**src/rtl/uart_tx_buf.sv**
```systemverilog
// rtl/uart_tx_buf.sv - byte FIFO feeding an 8N1 UART transmitter
module uart_tx_buf #(
    parameter int CLK_DIV    = 434,
    parameter int FIFO_DEPTH = 8
) (
    input  logic                          i_clk,
    input  logic                          i_rst,
    input  logic                          i_wr_en,
    input  logic [7:0]                    i_wr_data,
    output logic                          o_full,
    output logic [$clog2(FIFO_DEPTH):0]   o_level,
    output logic                          o_busy,
    output logic                          o_uart_tx
);

    localparam int AW = $clog2(FIFO_DEPTH);
    localparam int LW = AW + 1;
    localparam logic [15:0] BAUD_RELOAD = 16'(CLK_DIV - 1);

    typedef enum logic [1:0] {
        S_IDLE,
        S_START,
        S_DATA,
        S_STOP
    } state_t;

    state_t          r_state;
    state_t          w_state_nxt;
    logic [7:0]      r_mem [FIFO_DEPTH];
    logic [AW-1:0]   r_wr_ptr;
    logic [AW-1:0]   r_rd_ptr;
    logic [LW-1:0]   r_level;
    logic [15:0]     r_baud;
    logic [2:0]      r_bit_idx;
    logic [7:0]      r_shift;
    logic            r_tx;
    logic            w_full;
    logic            w_nonempty;
    logic            w_push;
    logic            w_pop;
    logic            w_bit_end;

    // Fullness is judged from the level count, so equal pointers are never ambiguous.
    assign w_full     = (r_level == LW'(FIFO_DEPTH));
    assign w_nonempty = (r_level != '0);
    assign w_push     = i_wr_en && !w_full;
    assign w_bit_end  = (r_baud == 16'd0);

    assign o_full    = w_full;
    assign o_level   = r_level;
    assign o_busy    = (r_state != S_IDLE) || w_nonempty;
    assign o_uart_tx = r_tx;

    // Next-state logic; a pop happens whenever a new frame is launched.
    always_comb begin
        w_state_nxt = r_state;
        w_pop       = 1'b0;
        case (r_state)
            S_IDLE: begin
                if (w_nonempty) begin
                    w_pop       = 1'b1;
                    w_state_nxt = S_START;
                end
            end
            S_START: begin
                if (w_bit_end) begin
                    w_state_nxt = S_DATA;
                end
            end
            S_DATA: begin
                if (w_bit_end && (r_bit_idx == 3'd7)) begin
                    w_state_nxt = S_STOP;
                end
            end
            S_STOP: begin
                if (w_bit_end) begin
                    if (w_nonempty) begin
                        w_pop       = 1'b1;
                        w_state_nxt = S_START;
                    end else begin
                        w_state_nxt = S_IDLE;
                    end
                end
            end
            default: w_state_nxt = S_IDLE;
        endcase
    end

    // FSM state register.
    always_ff @(posedge i_clk or negedge i_rst) begin
        if (!i_rst) begin
            r_state <= S_IDLE;
        end else begin
            r_state <= w_state_nxt;
        end
    end

    // FIFO storage; contents need no reset because the level gates every read.
    always_ff @(posedge i_clk) begin
        if (w_push) begin
            r_mem[r_wr_ptr] <= i_wr_data;
        end
    end

    // FIFO pointers and level; a dropped write leaves all of them untouched.
    always_ff @(posedge i_clk or negedge i_rst) begin
        if (!i_rst) begin
            r_wr_ptr <= '0;
            r_rd_ptr <= '0;
            r_level  <= '0;
        end else begin
            if (w_push) begin
                r_wr_ptr <= r_wr_ptr + AW'(1);
            end
            if (w_pop) begin
                r_rd_ptr <= r_rd_ptr + AW'(1);
            end
            case ({w_push, w_pop})
                2'b10:   r_level <= r_level + LW'(1);
                2'b01:   r_level <= r_level - LW'(1);
                default: r_level <= r_level;
            endcase
        end
    end

    // Baud timing, shift register and the registered serial line.
    always_ff @(posedge i_clk or negedge i_rst) begin
        if (!i_rst) begin
            r_tx      <= 1'b1;
            r_shift   <= '0;
            r_baud    <= '0;
            r_bit_idx <= '0;
        end else if (w_pop) begin
            r_shift   <= r_mem[r_rd_ptr];
            r_tx      <= 1'b0;
            r_baud    <= BAUD_RELOAD;
            r_bit_idx <= '0;
        end else if (r_state != S_IDLE) begin
            if (!w_bit_end) begin
                r_baud <= r_baud - 16'd1;
            end else begin
                case (r_state)
                    S_START: begin
                        r_tx   <= r_shift[0];
                        r_baud <= BAUD_RELOAD;
                    end
                    S_DATA: begin
                        r_baud <= BAUD_RELOAD;
                        if (r_bit_idx == 3'd7) begin
                            r_tx <= 1'b1;
                        end else begin
                            r_tx      <= r_shift[1];
                            r_shift   <= {1'b0, r_shift[7:1]};
                            r_bit_idx <= r_bit_idx + 3'd1;
                        end
                    end
                    S_STOP: begin
                        r_tx   <= 1'b1;
                        r_baud <= '0;
                    end
                    default: r_tx <= 1'b1;
                endcase
            end
        end
    end

endmodule

```
**config.mk**
```make
export PLATFORM = asap7
export DESIGN_NAME = uart_tx_buf
export DESIGN_NICKNAME = d
export VERILOG_FILES = /design/src/rtl/uart_tx_buf.sv
export SDC_FILE = /design/constraint.sdc
export NUM_CORES = 1
export LEC_CHECK = 0
export ABC_AREA = 1
export BUFFER_PORTS_ARGS = -buffer_cell BUFx2_ASAP7_75t_R
export CAP_MARGIN = 20
export CORE_MARGIN = 0.75
export CORE_UTILIZATION = 60
export CORNER = BC
export CTS_CLUSTER_DIAMETER = 30
export DETAILED_ROUTE_END_ITERATION = 10
export PLACE_DENSITY = 0.75
export SLEW_MARGIN = 20
export SYNTH_ARGS = -nofsm -noshare
export SYNTH_HDL_FRONTEND = slang
export SYNTH_SLANG_ARGS = --single-unit
```
**constraint.sdc**
```tcl
# times in ps, capacitances in fF
create_clock -name i_clk -period 730 [get_ports i_clk]
set_clock_uncertainty 15 [all_clocks]
set_input_delay 182.5 -clock i_clk [delete_from_list [all_inputs] [get_ports i_clk]]
set_output_delay 182.5 -clock i_clk [all_outputs]
set_load 10 [all_outputs]
```
==> results of run 1 <==
==> per-layer routing <==
metal  share of wire [%]  vias up
M7                     0        -
M6                     0        0
M5                   1.7        0
M4                   4.8       18
M3                    54      171
M2                    39     2646
M1                     -     1966
==> final cells by class <==
type / instances / area [um^2] / share of cell area, %
clock buffer: 13 / 1.66 / 2.00
clock inverter: 3 / 0.262 / 0.316
inverter: 61 / 2.68 / 3.23
multi-input combinational: 394 / 39.0 / 47.0
sequential: 104 / 33.8 / 40.8
tap: 84 / 2.45 / 2.95
tie: 40 / 1.75 / 2.11
timing repair buffer: 18 / 1.33 / 1.60
==> cells by family (layout without fill, tap and decap cells) <==
kind of cell | count (synthesis) | count (layout) | synth area share (%)
AO/OA/AOI/OAI | 203 | 203 | 25.9
XOR/XNOR | 14 | 14 | 2.85
adder cells (fa/ha/maj) | 1 | 1 | 0.259
buffers and inverters | 96 | 95 | 7.57
flip-flops | 104 | 104 | 42.9
other | 1 | 40 | 0.0555
AND/OR/NAND/NOR | 176 | 176 | 20.5
==> layout by cell type (no fill, tap or decap), types with 2 or more instances in the layout <==
cell	instances
INVx5	2
OAI21x1	25
NAND2x1	39
DFFASRHQNx1	40
BUFx2	18
OR4x1	2
AOI21x1	38
TIEHIx1	40
XOR2x2	14
OAI22x1	5
AND4x1	2
INVx2	2
NOR2x1	86
NOR2x2	2
BUFx4f	2
AND3x1	21
OR2x2	3
INVx1	60
OA21x2	11
BUFx4	9
DFFHQNx1	64
AO21x1	117
NAND2x2	5
AO22x1	2
AND2x2	13
AO32x1	2
==> worst paths after layout <==
check | end | startpoint | slack [ps] | cells past startpoint
min | r_shift[7] | r_shift[7] | 24 | 1
min reg2reg | r_shift[7] | r_shift[7] | 24 | 1
max | o_busy | o_level[2] | 282 | 4
min in group asynchronous | r_baud[11] | i_rst | 141 | 1
max reg2reg | r_shift[7] | r_baud[0] | 346 | 8
max in group asynchronous | o_uart_tx | i_rst | 510 | 1
==> synth_stat cells, drive strengths merged <==
cell type | number | area [um^2]
AO21 | 117 | 10.2
NOR2 | 88 | 7.81
DFFHQN | 64 | 18.7
INV | 61 | 2.68
NAND2 | 44 | 4.14
DFFASRHQN | 40 | 15.2
AOI21 | 38 | 4.43
BUF | 35 | 3.28
OAI21 | 25 | 2.92
AND3 | 22 | 2.04
XOR2 | 14 | 2.25
AND2 | 13 | 1.14
OA21 | 11 | 1.12
OAI22 | 5 | 0.729
OR2 | 3 | 0.262
AND4 | 2 | 0.204
AO22 | 2 | 0.262
AO32 | 2 | 0.233
OR4 | 2 | 0.204
AO221 | 1 | 0.146
AOI211 | 1 | 0.175
FA | 1 | 0.204
NAND3 | 1 | 0.160
NOR3 | 1 | 0.160
OA22 | 1 | 0.146
TIEHI | 1 | 0.0437
==> worst register-to-register path, stage by stage, from the launching register on <==
cell	delay (ps)
DFFASRHQNx1	58
NAND2x2	23
NOR2x2	19
NAND2x2	17
OAI21x1	44
NAND2x2	70
AO21x1	83
INVx1	29
OAI22x1	13
==> sequential cells by signal (all words and copies together) (netlist names) <==
name and count:
r_mem 64, r_baud 16, r_shift 8, o_level 4
r_bit_idx 3, r_rd_ptr 3, r_wr_ptr 3, r_state 2
o_uart_tx 1
==> through the flow <==
step	power (uW)	utilization, %
after floorplan	646	-
after global placement	661	62.4
after detailed placement	665	62.4
after CTS	792	63.9
after global routing	815	63.9
final	790	63.9
==> report_power, final <==
group / internal, uW / total [uW] / switching, uW
logic: 133 / 264 / 131
registers: 332 / 395 / 62.8
clock network: 58.9 / 131 / 72.6
total: 524 / 790 / 266
==> results.py, run 1 <==
metrics = {
    "worst_setup_path": {
        "critPathMaxFanout": 14,
        "path_cells": "AND3x4 > AND2x2 > NAND2x1 > BUFx2",
        "path_delay_family": "simple AND/OR/NAND/NOR gates",
        "slowest_stage": "DFFASRHQNx1",
        "start_kind": "flip-flop",
        "critical_path_class": "flip-flop to output port",
        "cp.buffers_inverters": 1,
        "crit_path_end_kind": "output port",
        "max_stage_delay_ps": 54,
        "critPathRequiredTime_ps": 533,
        "cp.arrival_ps": 251,
    },
    "status": {
        "status": "completed",
    },
    "route": {
        "drt-vias-per-instance": 6.70,
        "drt_iter0_drc": 93,
        "via_count": 4801,
        "wl_per_cell_um": 1.73,
        "ant_nets": 0,
        "wl_m3_um": 669,
        "wirelength_mm": 1.24,
        "route.m4.wl_um": 59,
        "wl_m2_um": 488,
        "drc_errors": 0,
        "drt_pass1_iterations": 4,
    },
    "final_layout": {
        "finalInstanceArea_um2": 82.9,
        "stdcell_count": 717,
        "nFillCells": 713,
        "final_nets": 640,
        "num_antenna_cells": 0,
        "area_delta_synth_final_pct": 5.24,
        "drive_gt1_share_pct": 13.4,
    },
    "run": {
        "maxCapViolCount": 0,
    },
    "floorplan": {
        "core_area_um2": 130,
        "rows": 42,
        "die_area_um2": 168,
        "die-height_um": 13.0,
        "initial_core_util_pct": 60.7,
        "io_pins": 18,
        "die_w_um": 13.0,
    },
    "place": {
        "dp.cells": 701,
        "io_buffers": 17,
        "postPlaceCellArea_um2": 81.0,
        "dp_slack_ps": 339,
        "dp_hpwl_um": 881,
        "gp_congestion": 0.516,
    },
    "timing": {
        "hold_viol_final": 0,
        "worst_pin_slew_ps": 159,
        "drv_slew": 0,
        "fin_crit_ps": 448,
        "finalCritPeriodShare_pct": 61.4,
        "relSlewSlack_pct": 50.4,
        "setup_viol": 0,
        "setup_ws_ps": 282,
        "holdWs_ps": 24.4,
        "fmax_mhz": 2230,
        "final.setup.tns_ps": 0,
        "rsz0062_at_grt": "false",
    },
    "clock_tree": {
        "root_buffer": "BUFx4",
        "ctsHtreeMaxLevel": 3,
        "tritoncts": "built",
        "hold_buffers": 0,
        "clock-sinks": 104,
        "ctsLongestPathBuffers": 2,
        "ctsResizeCount": 0,
        "clock_latency_ps": 49,
        "cts_buffers": 9,
        "postCtsSetupBuffers": 0,
        "cts.clk_slew.worst_paths_ps": 22,
    },
    "synth": {
        "seq_area_frac_synth_pct": 42.9,
        "syn_avg_cell_area_um2": 0.132,
        "synthDistinctLibCells": 34,
        "ys_warn_count": 1,
        "syn_area_um2": 78.8,
        "synthCells": 595,
        "ys_ff_latch": 104,
    },
    "pwr": {
        "powerDensity_mw_per_mm2": 9520,
        "ir_drop_mv": 3.82,
        "p_leak_uw": 0.0462,
    },
    "global_route": {
        "grt_pass1_vias": 4618,
        "grt_overflow": 0,
        "use_m2_pct": 21.5,
        "use_m3_pct": 21.4,
        "grt.busiest_layer": "M2",
        "grt_use_m4_pct": 1.49,
        "grt_first_pass_wirelength_mm": 2.09,
        "grt_max_degree": 43,
        "grt_usage_pct": 9.68,
    },
    "worst_hold_path": {
        "hold_path_class": "flip-flop to flip-flop",
    },
}
Note: power is estimated with default switching activity, not from simulation.
==> run 2, diff against run 1 <==
--- a/config.mk
+++ b/config.mk
@@ -9,11 +9,11 @@
 export BUFFER_PORTS_ARGS = -buffer_cell BUFx2_ASAP7_75t_R
 export CAP_MARGIN = 20
 export CORE_MARGIN = 0.75
-export CORE_UTILIZATION = 60
+export CORE_UTILIZATION = 56
 export CORNER = BC
 export CTS_CLUSTER_DIAMETER = 30
 export DETAILED_ROUTE_END_ITERATION = 10
-export PLACE_DENSITY = 0.75
+export PLACE_DENSITY = 0.74
 export SLEW_MARGIN = 20
 export SYNTH_ARGS = -nofsm -noshare
 export SYNTH_HDL_FRONTEND = slang
==> constraint.sdc (replaced) <==
# times in ps, capacitances in fF
create_clock -name i_clk -period 400 [get_ports i_clk]
set_clock_uncertainty 15 [all_clocks]
set_input_delay 100 -clock i_clk [delete_from_list [all_inputs] [get_ports i_clk]]
set_output_delay 100 -clock i_clk [all_outputs]
set_load 10 [all_outputs]
==> results.py, run 2 (same netlist as run 1, synthesis figures left out) <==
metrics = {
    "place": {
        "io_buffers": 17,
        "gp_congestion": 0.531,
        "dp_hpwl_um": 889,
        "dp_slack_ps": 73.9,
        "dp.cells": 706,
    },
    "worst_setup_path": {
        "max_stage_delay_ps": 54,
        "critical_path_class": "flip-flop to output port",
        "slowest_stage": "DFFASRHQNx1",
        "cp.arrival_ps": 255,
        "cp.buffers_inverters": 1,
        "ff2ff_path_depth": 9,
        "crit_start": "o_level[2]",
        "reg2reg_slack_ps": 71,
        "critPathRequiredTime_ps": 285,
        "start_kind": "flip-flop",
        "timing.rr.end": "r_shift[5]",
        "path_delay_family": "simple AND/OR/NAND/NOR gates",
        "path_cells": "AND3x4 > AND2x2 > NAND2x1 > BUFx2",
        "r2r-start": "r_baud[0]",
        "critPathMaxFanout": 14,
        "crit_path_end_kind": "output port",
    },
    "final_layout": {
        "regArea_um2": 33.8,
        "top_regs": "r_mem: 64 flops, r_baud: 16 flops, r_shift: 8 flops",
        "final_nets": 643,
        "nFillCells": 712,
        "num_antenna_cells": 0,
        "drive_gt1_share_pct": 13.7,
        "area_delta_synth_final_pct": 6.01,
        "layout_common_cells": "AO21x1, NOR2x1, DFFHQNx1, INVx1",
        "layout_commonest_cell": "AO21x1",
        "largest_reg_flops": 64,
        "multi_input_area_um2": 39.0,
        "regMostFlops": "r_mem",
        "stdcell_count": 722,
    },
    "route": {
        "via_count": 4885,
        "drt_iter0_drc": 95,
        "drc_errors": 0,
        "drt_pass1_iterations": 4,
        "ant_nets": 0,
        "wl_per_cell_um": 1.76,
        "drt-vias-per-instance": 6.77,
        "wirelength_mm": 1.27,
    },
    "global_route": {
        "grt_max_degree": 41,
        "grt_usage_pct": 9.20,
        "grt_first_pass_wirelength_mm": 2.13,
        "grt_overflow": 0,
        "grt_pass1_vias": 4609,
    },
    "worst_hold_path": {
        "min_path_cells": 1,
        "hold_path_class": "flip-flop to flip-flop",
        "hold_end": "r_shift[7]",
        "hold_start": "r_shift[7]",
    },
    "run": {
        "maxCapViolCount": 0,
    },
    "timing": {
        "final.setup.tns_ps": 0,
        "fin_crit_ps": 370,
        "fmax_mhz": 2700,
        "hold_viol_final": 0,
        "worst_pin_slew_ps": 148,
        "finalCritPeriodShare_pct": 92.4,
        "drv_slew": 0,
        "setup_ws_ps": 30.3,
        "setup_viol": 0,
        "relSlewSlack_pct": 53.6,
        "rsz0062_at_grt": "false",
    },
    "clock_tree": {
        "ctsHtreeMaxLevel": 3,
        "clock_latency_ps": 50,
        "root_buffer": "BUFx4",
        "cts_buffers": 9,
        "ctsResizeCount": 0,
        "postCtsSetupBuffers": 0,
        "hold_buffers": 0,
        "cts.clk_slew.worst_paths_ps": 21,
        "clock-sinks": 104,
        "ctsLongestPathBuffers": 2,
        "tritoncts": "built",
    },
    "floorplan": {
        "io_pins": 18,
        "die-height_um": 13.4,
        "die_w_um": 13.4,
        "die_area_um2": 179,
        "rows": 43,
        "core_area_um2": 137,
        "initial_core_util_pct": 57.4,
    },
    "pwr": {
        "internal_power_uw": 983,
        "p_leak_uw": 0.0470,
        "p_sw_uw": 480,
        "ir_drop_mv": 6.52,
        "seqPwrFrac_pct": 49.3,
        "comb_power_share_pct": 32.9,
        "powerDensity_mw_per_mm2": 17500,
        "switching_share_pct": 32.8,
        "finalPower_uw": 1460,
        "power.share.clock_pct": 17.8,
    },
    "status": {
        "status": "completed",
    },
}
-- run 2: changes by cell type in the layout (fill, tap and decap cells not counted) --
| cell | delta |
|---|---|
| BUFx24 | +1 |
| BUFx6f | +1 |
| BUFx2 | +1 |
| INVx5 | -2 |
| BUFx4f | -1 |
| INVx1 | +1 |
| BUFx3 | +2 |
-- run 2: worst reg2reg max path: cells and delay by family (launching register included) --
| family | cells | stage delay [ps] |
|---|---|---|
| flip-flops | 1 | 58 |
| buffers and inverters | 1 | 37 |
| AO/OA/AOI/OAI | 3 | 94 |
| AND/OR/NAND/NOR | 5 | 111 |
-- run 2: final cells by class --
class	count	share of cell area, %
tap	86	3.00
inverter	61	3.21
multi-input combinational	394	46.6
clock buffer	14	2.46
clock inverter	2	0.122
tie	40	2.09
timing repair buffer	21	1.97
sequential	104	40.5
-- run 2: worst max-delay path by stage --
stage	end	cells past startpoint
finish	o_busy	4
global route	o_busy	4
CTS	o_busy	4
detailed placement	r_shift[3]	9
global placement	r_shift[4]	9
floorplan	o_busy	4
-- run 2: power by group through the flow --
stage,Combinational (uW),Sequential (uW),Clock (uW)
after floorplan,457,723,0
after global placement,473,733,0
after detailed placement,478,735,0
after CTS,481,721,265
after global routing,503,730,275
final,481,721,261
-- run 2: layer usage --
metal  GRT usage (%)  wire (um)
M2              22.0        524
M4              1.48         73
M3              18.6        645
M7                 0          0
M6                 0          0
M5              2.81         27
-- run 2: stage by stage --
stage	area (um^2)	util [%]	hold WS [ps]
floorplan	80.5	-	22.4
global placement	81.4	59.3	23.7
detailed placement	81.4	59.3	24.8
CTS	83.5	60.8	24.9
global route	83.5	60.8	25.9
finish	83.5	60.8	25.1
==> run 3, diff against run 2 <==
--- a/config.mk
+++ b/config.mk
@@ -5,14 +5,13 @@
 export SDC_FILE = /design/constraint.sdc
 export NUM_CORES = 1
 export LEC_CHECK = 0
-export ABC_AREA = 1
-export BUFFER_PORTS_ARGS = -buffer_cell BUFx2_ASAP7_75t_R
 export CAP_MARGIN = 20
 export CORE_MARGIN = 0.75
-export CORE_UTILIZATION = 56
+export CORE_UTILIZATION = 57
 export CORNER = BC
 export CTS_CLUSTER_DIAMETER = 30
 export DETAILED_ROUTE_END_ITERATION = 10
+export DONT_BUFFER_PORTS = 1
 export PLACE_DENSITY = 0.74
 export SLEW_MARGIN = 20
 export SYNTH_ARGS = -nofsm -noshare
==> results.py, run 3 <==
metrics = {
    "final_layout": {
        "layout_commonest_cell": "DFFHQNx1",
        "layout_common_cells": "DFFHQNx1, INVx1, NAND2x1, AO21x1, NOR2x1",
        "top_regs": "r_mem: 64 flops, r_baud: 16 flops, r_shift: 8 flops",
        "nFillCells": 703,
        "regArea_um2": 33.8,
        "final_nets": 583,
        "multi_input_area_um2": 36.1,
        "largest_reg_flops": 64,
        "regMostFlops": "r_mem",
        "area_delta_synth_final_pct": 4.92,
        "num_antenna_cells": 0,
        "drive_gt1_share_pct": 22.6,
    },
    "timing": {
        "final.setup.tns_ps": 0,
        "holdWs_ps": 13.6,
        "finalCritPeriodShare_pct": 88.8,
        "worst_pin_slew_ps": 124,
        "drv_slew": 0,
        "setup_viol": 0,
        "hold_viol_final": 0,
        "fmax_mhz": 2810,
        "fin_crit_ps": 355,
        "relSlewSlack_pct": 61.3,
        "rsz0062_at_grt": "false",
    },
    "worst_setup_path": {
        "cp.arrival_ps": 240,
        "critical_path_class": "flip-flop to output port",
        "critPathMaxFanout": 19,
        "start_kind": "flip-flop",
        "crit_path_end_kind": "output port",
        "slowest_stage": "DFFASRHQNx1",
        "max_stage_delay_ps": 63,
        "reg2reg_slack_ps": 105,
        "critPathRequiredTime_ps": 285,
        "path_cells": "AND4x1 > AND2x2 > INVx2",
    },
    "floorplan": {
        "rows": 42,
        "io_pins": 18,
        "die-height_um": 13.1,
        "initial_core_util_pct": 58.4,
        "die_area_um2": 171,
        "core_area_um2": 130,
        "die_w_um": 13.1,
    },
    "synth": {
        "synthCells": 552,
        "seq_area_frac_synth_pct": 44.4,
        "synth.most_common_cell": "DFFHQNx1",
        "synthTopCellsByCount": "DFFHQNx1, INVx1, NAND2x1",
        "synth_area_leaders": "DFFHQNx1, DFFASRHQNx1, NAND2x1",
        "synth_top_area_share_pct": 24.5,
        "synthFlopType": "DFFHQNx1",
        "syn_avg_cell_area_um2": 0.138,
        "async_reset_ff_share_pct": 38.5,
        "yosys.area.top_type": "DFFHQNx1",
        "syn_area_um2": 76.2,
        "ys_warn_count": 1,
        "synthDistinctLibCells": 39,
        "ys_ff_latch": 104,
    },
    "place": {
        "io_buffers": 0,
        "gp_congestion": 0.554,
        "dp_hpwl_um": 839,
    },
    "global_route": {
        "grt_first_pass_wirelength_mm": 2.05,
        "grt_overflow": 0,
        "grt_max_degree": 41,
        "grt_usage_pct": 9.71,
        "grt_pass1_vias": 4237,
    },
    "route": {
        "drt_pass1_iterations": 4,
        "drt_iter0_drc": 133,
        "ant_nets": 0,
        "drt-vias-per-instance": 7.24,
        "wl_per_cell_um": 1.93,
        "drc_errors": 0,
        "wirelength_mm": 1.27,
        "via_count": 4773,
    },
    "pwr": {
        "p_leak_uw": 0.0469,
        "ir_drop_mv": 5.14,
        "powerDensity_mw_per_mm2": 18700,
    },
    "clock_tree": {
        "cts_buffers": 9,
        "ctsResizeCount": 0,
        "cts.clk_slew.worst_paths_ps": 22,
        "postCtsSetupBuffers": 0,
        "ctsHtreeMaxLevel": 3,
        "hold_buffers": 0,
        "tritoncts": "built",
        "clock-sinks": 104,
        "root_buffer": "BUFx4",
        "ctsLongestPathBuffers": 2,
        "clock_latency_ps": 51,
    },
    "worst_hold_path": {
        "hold_path_class": "input pin to async pin",
    },
    "status": {
        "status": "completed",
    },
    "run": {
        "maxCapViolCount": 0,
    },
}
run 3: cell count changes in the layout (fill, tap and decap cells not counted), moves of 16 or more:
cell	previous run	this run
AOI21x1	38	7
NAND2x1	39	62
NOR2x1	86	43
AO32x1	2	18
AO21x1	117	57
OA211x2	0	33
OAI21x1	25	6
BUFx2	19	0
OA21x2	11	30
run 3: power by group:
part / leakage, uW / switching [uW] / internal, uW
combinational: 0.0309 / 222 / 291
clock: 0.00187 / 139 / 128
sequential: 0.0141 / 118 / 594
run 3: through the flow:
step                      cell area, um^2  utilization, %  power [uW]  instances  worst slack [ps]
after floorplan                      77.9               -        1220        591               102
after global placement               77.5            59.4        1230        644               105
after detailed placement             77.5            59.4        1240        644               102
after CTS                            79.9            61.3        1490        659              45.5
after global routing                 79.9            61.3        1540        659              35.4
final                                79.9            61.3        1490        659              44.8
run 3: cell type report:
class	instances	area share [%]
tie cells	40	2.19
multi-input cells	347	45.2
clock inverters	3	0.675
repair buffers	5	0.693
clock buffers	12	2.28
well taps	84	3.07
inverters	64	3.52
flip-flops and latches	104	42.3
run 3: final timing paths:
kind,startpoint,end,cells past startpoint
hold / removal,i_rst,r_baud[7],0
max in group asynchronous,i_rst,o_uart_tx,0
setup / recovery,o_level[3],o_busy,3
min in group i_clk,r_baud[15],r_baud[15],1
setup reg to reg,o_level[3],o_level[1],8
hold reg to reg,r_baud[15],r_baud[15],1
run 3: layer usage:
| layer | global-route usage, % | up-vias | wire [um] |
|---|---|---|---|
| M4 | 3.09 | 23 | 93 |
| M1 | - | 1861 | - |
| M3 | 20.6 | 212 | 667 |
| M2 | 21.6 | 2677 | 488 |
| M5 | 1.87 | 0 | 20 |
| M6 | 0 | 0 | 0 |
| M7 | 0 | - | 0 |
run 3: logic make-up (layout without fill, tap and decap cells):
logic type / Yosys count / after routing / share of synthesized area (%)
and+or+nand+nor: 168 / 168 / 21.3
DFF: 104 / 104 / 44.4
adders and majority gates: 1 / 1 / 0.268
xor gates and xnor gates: 17 / 17 / 3.62
other: 1 / 40 / 0.0574
buffers and inverters: 100 / 84 / 8.06
AOI/OAI and AO/OA: 161 / 161 / 22.2
run 3: critical path, delay by kind of cell, from the launching register on:
family / cells / cell delay, ps
buffers and inverters: 1 / 37
AND/OR/NAND/NOR: 2 / 81
flip-flops: 1 / 63
